## src/rtl/memory_port_arbiter_if.sv

```systemverilog
// Bundles the fetch port, data port and Memory-side bus that the arbiter sits between.
// Arbiter side uses modport slave; requesters and the Memory model use modport master.
interface memory_port_arbiter_if;
    logic        ifReq;
    logic [31:0] ifAddress;
    logic        ifDone;
    logic [31:0] ifData;

    logic        dmReq;
    logic        dmWrite;
    logic [31:0] dmAddress;
    logic [31:0] dmWriteData;
    logic        dmDone;
    logic [31:0] dmReadData;
    logic        dmFault;

    logic [31:0] memAddress;
    logic        memWriteEnable;
    logic        memReadEnable;
    logic [31:0] memDataIn;
    logic [31:0] memDataOut;

    logic        busy;

    modport slave (
        input  ifReq, ifAddress, dmReq, dmWrite, dmAddress, dmWriteData, memDataOut,
        output ifDone, ifData, dmDone, dmReadData, dmFault,
               memAddress, memWriteEnable, memReadEnable, memDataIn, busy
    );

    modport master (
        output ifReq, ifAddress, dmReq, dmWrite, dmAddress, dmWriteData, memDataOut,
        input  ifDone, ifData, dmDone, dmReadData, dmFault,
               memAddress, memWriteEnable, memReadEnable, memDataIn, busy
    );
endinterface

```

## src/rtl/memory_port_arbiter.sv

```systemverilog
// Shares one Memory between fetch and data ports; stores to ROM fault. Option: ARBITER_ROUND_ROBIN_EN.
// Latency: done pulse MEM_LATENCY+1 cycles after grant (1 cycle for a ROM-write fault).
// Backpressure: requests are level-held until done; a losing or late request waits in IDLE.
module memory_port_arbiter #(
    parameter int MEM_LATENCY   = 1,
    parameter int ROM_ADDR_BITS = 11
) (
    input  logic                  clk,
    input  logic                  reset,
    memory_port_arbiter_if.slave  bus
);
    localparam int            CW       = (MEM_LATENCY > 1) ? $clog2(MEM_LATENCY) : 1;
    localparam logic [CW-1:0] CNT_LOAD = CW'(MEM_LATENCY - 1);

    typedef enum logic [1:0] {IDLE, ACCESS, DONE} state_t;

    state_t        state;
    state_t        stateNext;
    logic [CW-1:0] cnt;
    logic          winDm;
    logic          latWrite;
    logic          fault;
    logic          lastGrantDm;
    logic [31:0]   latAddr;
    logic [31:0]   latWdata;
    logic [31:0]   ifDataQ;
    logic [31:0]   dmDataQ;
    logic          grantAny;
    logic          grantDm;
    logic          preferDm;
    logic          romWrite;

    always_comb begin
`ifdef ARBITER_ROUND_ROBIN_EN
        preferDm = ~lastGrantDm;
`else
        // Grant history is still tracked, but fixed priority always favours DM.
        preferDm = lastGrantDm | 1'b1;
`endif
        grantAny = bus.ifReq | bus.dmReq;
        grantDm  = bus.dmReq & (~bus.ifReq | preferDm);
        romWrite = grantDm & bus.dmWrite & (bus.dmAddress[31:ROM_ADDR_BITS] == '0);
    end

    always_ff @(posedge clk) begin
        if (reset) begin
            state <= IDLE;
        end else begin
            state <= stateNext;
        end
    end

    always_comb begin
        stateNext          = state;
        bus.memAddress     = '0;
        bus.memReadEnable  = 1'b0;
        bus.memWriteEnable = 1'b0;
        bus.memDataIn      = '0;
        bus.ifDone         = 1'b0;
        bus.dmDone         = 1'b0;
        bus.dmFault        = 1'b0;
        unique case (state)
            IDLE: begin
                if (grantAny) begin
                    stateNext = romWrite ? DONE : ACCESS;
                end
            end
            ACCESS: begin
                bus.memAddress     = latAddr;
                bus.memReadEnable  = ~latWrite;
                bus.memDataIn      = latWdata;
                // Only the first ACCESS cycle writes, so a long latency never repeats a store.
                bus.memWriteEnable = latWrite & (cnt == CNT_LOAD);
                if (cnt == '0) begin
                    stateNext = DONE;
                end
            end
            DONE: begin
                bus.ifDone  = ~winDm;
                bus.dmDone  = winDm;
                bus.dmFault = winDm & fault;
                stateNext   = IDLE;
            end
            default: stateNext = IDLE;
        endcase
    end

    always_ff @(posedge clk) begin
        if (reset) begin
            cnt         <= '0;
            winDm       <= 1'b0;
            latWrite    <= 1'b0;
            latAddr     <= '0;
            latWdata    <= '0;
            fault       <= 1'b0;
            lastGrantDm <= 1'b0;
            ifDataQ     <= '0;
            dmDataQ     <= '0;
        end else begin
            unique case (state)
                IDLE: begin
                    if (grantAny) begin
                        winDm       <= grantDm;
                        lastGrantDm <= grantDm;
                        latWrite    <= grantDm & bus.dmWrite;
                        latAddr     <= grantDm ? bus.dmAddress : bus.ifAddress;
                        latWdata    <= grantDm ? bus.dmWriteData : '0;
                        fault       <= romWrite;
                        cnt         <= CNT_LOAD;
                    end
                end
                ACCESS: begin
                    if (cnt == '0) begin
                        if (!winDm) begin
                            ifDataQ <= bus.memDataOut;
                        end else if (!latWrite) begin
                            dmDataQ <= bus.memDataOut;
                        end
                    end else begin
                        cnt <= cnt - CW'(1);
                    end
                end
                default: ;
            endcase
        end
    end

    assign bus.ifData     = ifDataQ;
    assign bus.dmReadData = dmDataQ;
    assign bus.busy       = (state != IDLE);
endmodule

```

## src/flat_wrapper.sv

```systemverilog
// flat-port wrapper written by rule: the top's interface ports become plain ports
module memory_port_arbiter_flat 
#(
    parameter int MEM_LATENCY   = 1,
    parameter int ROM_ADDR_BITS = 11
)
  (clk, reset, bus_ifReq, bus_ifAddress, bus_dmReq, bus_dmWrite, bus_dmAddress, bus_dmWriteData, bus_memDataOut, bus_ifDone, bus_ifData, bus_dmDone, bus_dmReadData, bus_dmFault, bus_memAddress, bus_memWriteEnable, bus_memReadEnable, bus_memDataIn, bus_busy);
  memory_port_arbiter_if bus_i ();
  input  logic clk;
  input  logic reset;
  input wire logic [$bits(bus_i.ifReq)-1:0] bus_ifReq;
  input wire logic [$bits(bus_i.ifAddress)-1:0] bus_ifAddress;
  input wire logic [$bits(bus_i.dmReq)-1:0] bus_dmReq;
  input wire logic [$bits(bus_i.dmWrite)-1:0] bus_dmWrite;
  input wire logic [$bits(bus_i.dmAddress)-1:0] bus_dmAddress;
  input wire logic [$bits(bus_i.dmWriteData)-1:0] bus_dmWriteData;
  input wire logic [$bits(bus_i.memDataOut)-1:0] bus_memDataOut;
  output wire logic [$bits(bus_i.ifDone)-1:0] bus_ifDone;
  output wire logic [$bits(bus_i.ifData)-1:0] bus_ifData;
  output wire logic [$bits(bus_i.dmDone)-1:0] bus_dmDone;
  output wire logic [$bits(bus_i.dmReadData)-1:0] bus_dmReadData;
  output wire logic [$bits(bus_i.dmFault)-1:0] bus_dmFault;
  output wire logic [$bits(bus_i.memAddress)-1:0] bus_memAddress;
  output wire logic [$bits(bus_i.memWriteEnable)-1:0] bus_memWriteEnable;
  output wire logic [$bits(bus_i.memReadEnable)-1:0] bus_memReadEnable;
  output wire logic [$bits(bus_i.memDataIn)-1:0] bus_memDataIn;
  output wire logic [$bits(bus_i.busy)-1:0] bus_busy;
  assign bus_i.ifReq = bus_ifReq;
  assign bus_i.ifAddress = bus_ifAddress;
  assign bus_i.dmReq = bus_dmReq;
  assign bus_i.dmWrite = bus_dmWrite;
  assign bus_i.dmAddress = bus_dmAddress;
  assign bus_i.dmWriteData = bus_dmWriteData;
  assign bus_i.memDataOut = bus_memDataOut;
  assign bus_ifDone = bus_i.ifDone;
  assign bus_ifData = bus_i.ifData;
  assign bus_dmDone = bus_i.dmDone;
  assign bus_dmReadData = bus_i.dmReadData;
  assign bus_dmFault = bus_i.dmFault;
  assign bus_memAddress = bus_i.memAddress;
  assign bus_memWriteEnable = bus_i.memWriteEnable;
  assign bus_memReadEnable = bus_i.memReadEnable;
  assign bus_memDataIn = bus_i.memDataIn;
  assign bus_busy = bus_i.busy;
  memory_port_arbiter #(.MEM_LATENCY(MEM_LATENCY), .ROM_ADDR_BITS(ROM_ADDR_BITS)) u_core (.clk(clk), .reset(reset), .bus(bus_i));
endmodule
```

## config.mk

```make
export PLATFORM = ihp-sg13g2
export DESIGN_NAME = memory_port_arbiter_flat
export DESIGN_NICKNAME = d
export VERILOG_FILES = /design/src/rtl/memory_port_arbiter_if.sv /design/src/rtl/memory_port_arbiter.sv /design/src/flat_wrapper.sv
export SDC_FILE = /design/constraint.sdc
export NUM_CORES = 1
export LEC_CHECK = 0
export BUFFER_PORTS_ARGS = -buffer_cell sg13g2_buf_2
export CORE_ASPECT_RATIO = 0.8
export CORE_MARGIN = 20
export CORE_UTILIZATION = 45
export DETAILED_ROUTE_END_ITERATION = 10
export PLACE_DENSITY = 0.82
export SYNTH_ARGS = -nofsm -noshare
export SYNTH_HDL_FRONTEND = slang
export SYNTH_SLANG_ARGS = --single-unit
```

## constraint.sdc

```tcl
create_clock -name clk -period 1.39 [get_ports clk]
set_input_delay 0.139 -clock clk [delete_from_list [all_inputs] [get_ports clk]]
set_output_delay 0.139 -clock clk [all_outputs]
set_load 0.01 [all_outputs]
```

**Word level (Yosys, flattened, before mapping)**

Index checks and enable logic that the tools add are counted.

- Output and inout bits: 134
- Register bits after elaboration: 134

- Reduce and logical (&&, ||, !) cells: 9
- Muxes and demuxes: 16
- Eq/ne operators: 4
- Add/subtract/negate cells: 1
- Bitwise gates (word level): 8

Operator list:

| cell | count |
|---|---|
| $mux W32 | 4 |
| $logic_not A21 Y1 | 1 |
| $mux W1 | 7 |
| $mux W2 | 3 |
| $reduce_and A2 Y1 | 3 |
| $and A1 B1 Y1 | 4 |
| $pmux W2 S2 | 1 |
| $reduce_and A4 Y1 | 1 |
| $reduce_bool A2 Y1 | 2 |
| $not A1 Y1 | 3 |
| $reduce_and A3 Y1 | 1 |
| $eq A2 B1 Y1 const B | 1 |
| $eq A2 B2 Y1 const B | 1 |
| $logic_not A2 Y1 | 1 |
| $ne A2 B1 Y1 const B | 1 |
| $ne A2 B2 Y1 const B | 1 |
| $pmux W1 S2 | 1 |
| $or A1 B1 Y1 | 1 |
| $sub A1 B1 Y1 const B | 1 |

**Logic depth before layout (Yosys ltp)**

Gate-level depths: netlist (run 1).

- Depth in word-level cells: 5
- Gate-level depth with buffers: 8
- Depth with buffers taken out: 5

**Worst setup path before layout (run 1)**

OpenSTA, ideal clock, no wires.

- Kind: reg2reg
- From: register u_core.winDm
- To: register u_core.dmDataQ[0], in the netlist u_core.bus.dmReadData[0]
- Setup slack: 0.433 ns
- Period minus slack after synthesis: 0.957 ns
- Cell stages (with the launch flop): 6
- Buffers on the path: 1
- Arrival time: 0.829 ns
- Cells stage by stage: dfrbpq_1 -> inv_4 -> nor4_2 -> buf_8 -> nand2_2 -> a21oi_2

- Cells in the longest elaborated chain, start to end: 1

Ends and longest elaborated chain:

| element | line | text |
|---|---|---|
| start: declaration | memory_port_arbiter.sv:20 | `logic winDm;` |
| start signal: assignment | memory_port_arbiter.sv:103 | `winDm <= grantDm;` |
| $reduce_and A4 Y1 (no source line) | - |  |
| end signal: assignment | memory_port_arbiter.sv:117 | `dmDataQ <= bus.memDataOut;` |
| end: declaration | memory_port_arbiter.sv:27 | `logic [31:0] dmDataQ;` |

Every way passes these cells.
A chain may end at the register's enable or synchronous reset.

**Final worst setup path (run 1)**

- From: register u_core.state[0]
- To: output bus_memAddress[27]

- Cells in the longest elaborated chain, start to end: 2

Ends and longest elaborated chain:

| element | line | text |
|---|---|---|
| start: declaration | memory_port_arbiter.sv:17 | `state_t state;` |
| start signal: assignment | memory_port_arbiter.sv:49 | `state <= stateNext;` |
| $eq A2 B1 Y1 | memory_port_arbiter.sv:62 | `unique case (state)` |
| $mux W32 | memory_port_arbiter.sv:62 |  |
| end: declaration | flat_wrapper.sv:23 | `output wire logic [$bits(bus_i.memAddress)-1:0] bus_memAddress;` |

Every way passes these cells.

==> flow_metrics.tcl, run 1 <==
set metrics [dict create \
    outcome "complete, but fails checks" \
    violations "fanout limit" \
    syn_to_final_growth_pct 50.57 \
    antenna_cells 0 \
    yosysTopAreaCell "dfrbpq_1" \
    synth_flop_cell "dfrbpq_1" \
    grt_overflow 0 \
    die_x_um 221.7 \
    p_per_area_nw_per_um2 641.6 \
    grt_pass1_wl_um 47480 \
    initial_core_util 0.4682 \
    cts_buffer_depth 3 \
    yosys-top-cells-area "dfrbpq_1, nand2_1, nor2_1" \
    clock-root-buffer "buf_8" \
    slew_headroom 0.8930 \
    worst_ep_required_time_ps 1250 \
    clk_latency_ps 360 \
    core_area_um2 25380 \
    antenna_found_initial 0 \
    cts_buffers 49 \
    vias 6270 \
    grt_pass1_vias 6650 \
    final_cell_area_um2 17890 \
    clock_skew_ps 3.916 \
    critPathKind "flop to output pin" \
    post-route-period-util 0.9331 \
    tightest_slew_ps 268.2 \
    synth_warnings 1 \
    rows 37 \
    drv_fanout 1 \
    htree_levels 5 \
    firstDrtPassIters 4 \
    hpwl_um 24570 \
    cts_sinks 133 \
    yosysMostFrequentCell "dfrbpq_1" \
    cap_violations 0 \
    ys_seq_elements 133 \
    place_area_um2 15240 \
    critPathCaptureType "output pin" \
    rsz0062_at_grt "true" \
    metal2_length_um 17380 \
    drive_above_1_share 0.3287 \
    vias_per_cell 5.114 \
    synth_top_area_frac 0.5485 \
    hold_viol_final 0 \
    grt_usage 0.1025 \
    fillCellCount 1171 \
    period_needed_ps 1297 \
    portBuffers 266 \
    max_freq_ghz 0.7710 \
    leakagePower_nw 613.5 \
    syn_area_per_cell_um2 17.50 \
    ys_top_cells_by_count "dfrbpq_1, nand2_1, nor2_1" \
    cts_tree "built" \
    peakVddDrop_uv 22000 \
    io_pins 267 \
    wirelength_um 32210 \
    tns_ps 0 \
    wl_metal3_um 14080 \
    finalSetupViolCount 0 \
    nWellTaps 0 \
    maxSlewViolCount 0 \
    synthDistinctLibCells 27 \
    drc 0 \
    netlist_area_um2 11880 \
    seq_area_frac_synth 0.5485 \
    hp-class "input port to flop" \
    dr.first_iter.drc_count 310 \
    dieArea_um2 41080 \
    crit_arrival_ps 1160 \
    gp_congestion 0.5724 \
    clk_pin_slew_worst_paths_ps 30 \
    wl_per_cell_um 26.27 \
    fin_nets 1356 \
    dr_wl_metal4_um 750 \
    start_kind "flop" \
    ant_nets 0 \
    synthCells 679 \
    critPathMaxFanout 8 \
    die_h_um 185.3 \
    grt_max_degree 17 \
    hold_slack_ps 70.12 \
]
==> worst max-delay path, stage by stage, from the launching register on <==
cell      delay, ps
dfrbpq_2        200
nor2b_2         150
buf_4           140
buf_2           120
and2_1          110
buf_2            90
==> per-layer routing <==
layer / track usage / part of all wire / vias up
Metal2: 0.2602 / 0.54 / 2829
Metal5: 0 / 0 / -
Metal1: - / - / 3307
Metal3: 0.1595 / 0.44 / 134
Metal4: 0.001736 / 0.023 / 0
==> flip-flops by register name (all words and copies together) (netlist names) <==
| signal | flops |
|---|---|
| u_core.bus.dmReadData | 32 |
| u_core.bus.ifData | 32 |
| u_core.latAddr | 32 |
| u_core.latWdata | 32 |
| u_core.state | 2 |
| u_core.fault | 1 |
| u_core.latWrite | 1 |
| u_core.winDm | 1 |
==> repair_timing <==
item,CTS,global route
resized for setup,7,10
hold endpoints to repair,97,0
endpoints found under the setup margin,65,56
hold buffers,65,0
setup buffers,1,0
==> where the power goes <==
group,switching (W),internal (W)
registers,0.0000887,0.00549
clock network,0.00140,0.00341
logic,0.000564,0.000522
==> through the flow <==
step,std cells,worst slack [ps],util,total power [W]
floorplan,811,433.1,-,0.006168
finish,1226,92.96,0.7049,0.01148
CTS,1226,8.718,0.7036,0.01150
detailed placement,1106,79.24,0.6004,0.006547
global placement,1106,177.3,0.6004,0.006519
global route,1226,0.1784,0.7049,0.01183
==> path summary, 6_finish.rpt <==
check	startpoint	end	slack, ps	cells past startpoint
min	bus_ifAddress[1]	u_core.latAddr[1]	70	4
max	u_core.state[0]	bus_memAddress[27]	90	5
max reg2reg	u_core.state[0]	u_core.bus.ifData[20]	130	6
min reg2reg	u_core.bus.ifData[9]	u_core.bus.ifData[9]	300	2
==> placed cells by master (no fill, tap or decap), types with 35 or more instances in the layout <==
cell	instances
buf_1	67
a21oi_1	37
and2_1	72
nor2_1	99
dlygate4sd3_1	65
buf_8	35
nand2_1	99
tiehi	133
dfrbpq_1	132
buf_2	278
==> area by class of cell <==
type	count	area [um^2]	share of cell area
clock inverters	5	27.22	0.001521
multi-input cells	486	4663	0.2607
clock buffers	49	1504	0.08409
flip-flops and latches	133	6517	0.3643
repair buffers	417	4189	0.2342
inverters	3	21.77	0.001217
tie cells	133	965.3	0.05396
==> logic make-up after synthesis <==
| kind of cell | Yosys count | synth area share |
|---|---|---|
| DFF | 133 | 0.5485 |
| and+or+nand+nor | 354 | 0.2479 |
| other | 1 | 0.0006109 |
| AOI/OAI and AO/OA | 100 | 0.09505 |
| buffers and inverters | 59 | 0.05911 |
| muxes | 32 | 0.04888 |
Power figures use the tool's default switching activity.
==> run 2, diff against run 1 <==
--- a/constraint.sdc
+++ b/constraint.sdc
@@ -3,2 +3,2 @@
 set_output_delay 0.139 -clock clk [all_outputs]
-set_load 0.01 [all_outputs]
+set_load 0.05 [all_outputs]
==> run 2 against run 1 <==
Compared with the run above:
- the run still ends with fanout limit unresolved
- setup slack worse by 47 ps
- clock power is essentially flat
- count of clock-buffer cells in the layout unchanged
- final area increased by 3.5%
- critical path depth increased by 1
- via count grew 3.3%
- critical path type unchanged
- critical endpoint is now bus_memDataIn[10]
- highest routed layer is now Metal5
==> flow_metrics.tcl, run 2 (synthesis gave the netlist of run 1 again) <==
set metrics [dict create \
    drive_above_1_share 0.3469 \
    fin_nets 1361 \
    grt_pass1_vias 6555 \
    gp_congestion 0.5706 \
    violations "fanout limit" \
    initial_core_util 0.4682 \
    place_area_um2 15410 \
    ant_nets 0 \
    critPathCaptureType "output pin" \
    hpwl_um 24960 \
    tightest_slew_ps 240.3 \
    firstDrtPassIters 4 \
    grt_pass1_wl_um 47720 \
    grt_overflow 0 \
    period_needed_ps 1344 \
    io_pins 267 \
    leakagePower_nw 597.6 \
    max_freq_ghz 0.7441 \
    critPathBufInv 4 \
    critPathMaxFanout 8 \
    portBuffers 266 \
    clk_latency_ps 370 \
    clock-root-buffer "buf_8" \
    p_per_area_nw_per_um2 636.4 \
    dieArea_um2 41080 \
    htree_levels 5 \
    final_common_cell "buf_2" \
    worst_ep_required_time_ps 1250 \
    antenna_found_initial 0 \
    layout_common_cells "buf_2, tiehi, dfrbpq_1" \
    grt_usage 0.1038 \
    crit_arrival_ps 1200 \
    critPathKind "flop to output pin" \
    start_kind "flop" \
    die_x_um 221.7 \
    finalSetupViolCount 0 \
    clock_skew_ps 6.300 \
    critical_path.slowest_cell "dfrbpq_2" \
    die_h_um 185.3 \
    cap_violations 0 \
    path_cells "nor2b_2, buf_8, buf_8, buf_1, and2_1, buf_4" \
    slew_headroom 0.9042 \
    max_stage_delay_ps 190 \
    cts_buffer_depth 3 \
    nWellTaps 0 \
    core_area_um2 25380 \
    final_cell_area_um2 18520 \
    path_common_cell "buf_8" \
    outcome "complete, but fails checks" \
    clk_pin_slew_worst_paths_ps 20 \
    drv_fanout 1 \
    syn_to_final_growth_pct 55.89 \
    grt_max_degree 17 \
    fin_util 0.7299 \
    rsz0062_at_grt "true" \
    wl_per_cell_um 27.63 \
    cts_sinks 133 \
    antenna_cells 0 \
    rows 37 \
    drc 0 \
    vias 6475 \
    post-route-period-util 0.9668 \
    vias_per_cell 5.260 \
    peakVddDrop_uv 11250 \
    hp-class "input port to flop" \
    cts_buffers 49 \
    wirelength_um 34020 \
    critical_path.top_delay_family "buffers and inverters" \
    dr.first_iter.drc_count 380 \
    cts_tree "built" \
    maxSlewViolCount 0 \
    hold_viol_final 0 \
]
==> run 2: area by class of cell <==
class / instances / area (um^2)
clock buffers: 49 / 1504
clock inverters: 5 / 27.22
fillers: 1111 / 6855
inverters: 3 / 21.77
multi-input cells: 486 / 4676
flip-flops and latches: 133 / 6517
tie cells: 133 / 965.3
repair buffers: 422 / 4810
==> run 2: stage by stage <==
stage          instances  setup TNS [ps]  setup WS [ps]  total power, W  hold slack (ps)
4_1_cts             1231               0          12.59         0.01174            39.07
2_1_floorplan        811               0          378.6        0.006374            238.2
6_report            1231               0          46.17         0.01179            61.59
3_5_place_dp        1110               0          169.6        0.006805            290.2
5_1_grt             1231          -327.7         -35.91         0.01212            46.60
3_3_place_gp        1110               0          226.7        0.006778            283.6
==> run 2: worst min-delay path, delay by kind of cell <==
| kind | cells | cell delay, ps |
|---|---|---|
| AO/OA/AOI/OAI | 1 | 70 |
| buffers and inverters | 1 | 60 |
| AND/OR/NAND/NOR | 2 | 120 |
==> run 2: final timing paths <==
| check | from | to | slack (ps) | depth (start not counted) |
|---|---|---|---|---|
| hold reg to reg | u_core.bus.ifData[30] | u_core.bus.ifData[30] | 290 | 2 |
| setup / recovery | u_core.state[0] | bus_memDataIn[10] | 50 | 6 |
| hold / removal | bus_dmAddress[29] | u_core.fault | 60 | 4 |
| setup reg to reg | u_core.state[0] | u_core.bus.ifData[20] | 190 | 7 |
==> run 2: what timing repair did <==
| action | CTS | global route |
|---|---|---|
| hold buffers | 66 | 0 |
| setup endpoints to repair | 65 | 53 |
| setup buffers | 1 | 0 |
| resized for setup | 19 | 61 |
| pin swaps | 0 | 0 |
| hold endpoints to repair | 98 | 0 |
==> run 2: report_power, final <==
part           total, W  switching, W  internal (W)
combinational   0.00140      0.000797      0.000607
clock           0.00481       0.00139       0.00342
sequential      0.00558     0.0000890       0.00549
total            0.0118       0.00228       0.00951
==> run 2: per-layer routing <==
layer / wire length (um) / part of all wire / track usage / up-vias
Metal3: 14440 / 0.42 / 0.1596 / 169
Metal4: 1239 / 0.036 / 0.003580 / 2
Metal5: 11 / 0.00032 / 0 / -
Metal2: 18330 / 0.54 / 0.2643 / 2989
Metal1: - / - / - / 3315
==> run 3, diff against run 2 <==
Settings changed: CTS_BUF_LIST set to sg13g2_buf_2 sg13g2_buf_4 sg13g2_buf_8.
==> run 3 against run 2 <==
Compared with the run above:
- the run still ends with fanout limit unresolved
- die area unchanged
- global-route usage decreased by 0.68 points
- largest cell class unchanged
- sequential share of layout area increased by 2.6 points
- via count decreased by 5.3%
- wire length decreased by 7.9%
- total power decreased by 9.4%
- core utilization decreased by 5.1 points
- maximum frequency increased by 2.3%
- setup slack improved by 30 ps
- final area decreased by 7.0%
- clock skew about the same
==> flow_metrics.tcl, run 3 (synthesis gave the netlist of run 1 again) <==
set metrics [dict create \
    hpwl_um 24960 \
    wl_per_cell_um 26.11 \
    multi_input_area_um2 4659 \
    nWellTaps 0 \
    grt_pass1_wl_um 44680 \
    dr.first_iter.drc_count 346 \
    leakagePower_nw 633.1 \
    htree_levels 5 \
    slew_headroom 0.9028 \
    rows 37 \
    wirelength_um 31340 \
    firstDrtPassIters 4 \
    final_cell_area_um2 17230 \
    fillCellCount 1240 \
    final_common_cell "buf_2" \
    place_area_um2 15410 \
    cts_tree "built" \
    clock_skew_ps 6.081 \
    hp-class "input port to flop" \
    tightest_slew_ps 243.8 \
    gr-usage-metal3 0.1580 \
    die_h_um 185.3 \
    use_metal4 0.001953 \
    ff_latch_area_um2 6517 \
    drive_above_1_share 0.3458 \
    grt.busiest_layer "Metal2" \
    dieArea_um2 41080 \
    gp_congestion 0.5706 \
    io_pins 267 \
    die_x_um 221.7 \
    hold_slack_ps 24.34 \
    grt_use_metal2 0.2368 \
    critPathCaptureType "output pin" \
    peakVddDrop_uv 7470 \
    cts_sinks 133 \
    cts_buffer_depth 3 \
    hold_viol_final 0 \
    ant_nets 0 \
    antenna_cells 0 \
    clk_pin_slew_worst_paths_ps 20 \
    post-route-period-util 0.9453 \
    cts_buffers 49 \
    antenna_found_initial 0 \
    period_needed_ps 1314 \
    initial_core_util 0.4682 \
    grt_usage 0.09700 \
    critPathMaxFanout 4 \
    clk_latency_ps 300 \
    start_kind "flop" \
    grt_max_degree 17 \
    drv_fanout 1 \
    hp-start "bus_memDataOut[29]" \
    critPathKind "flop to output pin" \
    maxSlewViolCount 0 \
    crit_arrival_ps 1170 \
    reg2reg_from "u_core.state[0]" \
    vias_per_cell 5.110 \
    layout_common_cells "buf_2, tiehi, dfrbpq_1" \
    setup.worst_path.start "u_core.state[0]" \
    worst_ep_required_time_ps 1250 \
    drc 0 \
    vias 6132 \
    clock-root-buffer "buf_8" \
    outcome "complete, but fails checks" \
    finalSetupViolCount 0 \
    fin_nets 1330 \
    post-place-ws_ps 169.6 \
    grt_overflow 0 \
    violations "fanout limit" \
    fin_util 0.6791 \
    max_freq_ghz 0.7611 \
    portBuffers 266 \
    core_area_um2 25380 \
    cap_violations 0 \
    grt_pass1_vias 6239 \
    p_per_area_nw_per_um2 619.3 \
    syn_to_final_growth_pct 45.05 \
    setup_slack_ps 76.06 \
]
-- run 3: per-layer routing --
| metal | routed length [um] | vias up |
|---|---|---|
| Metal5 | 0 | - |
| Metal4 | 630 | 0 |
| Metal3 | 14040 | 114 |
| Metal2 | 16670 | 2769 |
| Metal1 | - | 3249 |
-- run 3: cell type report --
| type | instances | area share |
|---|---|---|
| repair buffers | 391 | 0.2255 |
| clock buffers | 49 | 0.06707 |
| tie cells | 133 | 0.05601 |
| inverters | 3 | 0.001263 |
| clock inverters | 5 | 0.001579 |
| multi-input cells | 486 | 0.2704 |
| flip-flops and latches | 133 | 0.3782 |
-- run 3: worst paths after layout --
| check | end | slack, ps | cells past startpoint |
|---|---|---|---|
| worst min-delay path | u_core.bus.dmReadData[29] | 20 | 3 |
| worst min register to register | u_core.bus.ifData[30] | 290 | 2 |
| worst max-delay path | bus_memDataIn[30] | 80 | 6 |
| worst max register to register | u_core.bus.ifData[20] | 200 | 7 |
-- run 3: repair_timing --
action,CTS,global route
endpoints found under the setup margin,65,31
endpoints found under the hold margin,13,23
hold buffers,13,22
gates cloned,0,0
setup buffers,1,0
resized for setup,2,10
-- run 3: per-stage QoR --
| step | setup TNS [ps] | instances | power, W |
|---|---|---|---|
| 2_1_floorplan | 0 | 811 | 0.006374 |
| 3_3_place_gp | 0 | 1110 | 0.006778 |
| 3_5_place_dp | 0 | 1110 | 0.006805 |
| 4_1_cts | 0 | 1178 | 0.01066 |
| 5_1_grt | -33.24 | 1200 | 0.01102 |
| 6_report | 0 | 1200 | 0.01067 |
-- run 3: power breakdown --
part,switching (W),internal (W),total (W)
clock,0.00124,0.00258,0.00382
combinational,0.000763,0.000516,0.00128
sequential,0.0000870,0.00549,0.00557
total,0.00209,0.00859,0.0107
-- run 3: critical path: stages (launching register included) --
cell and delay [ps]:
dfrbpq_2 200, nor2b_2 110, buf_4 120, buf_2 90, buf_1 100, and2_1 110, buf_2 150
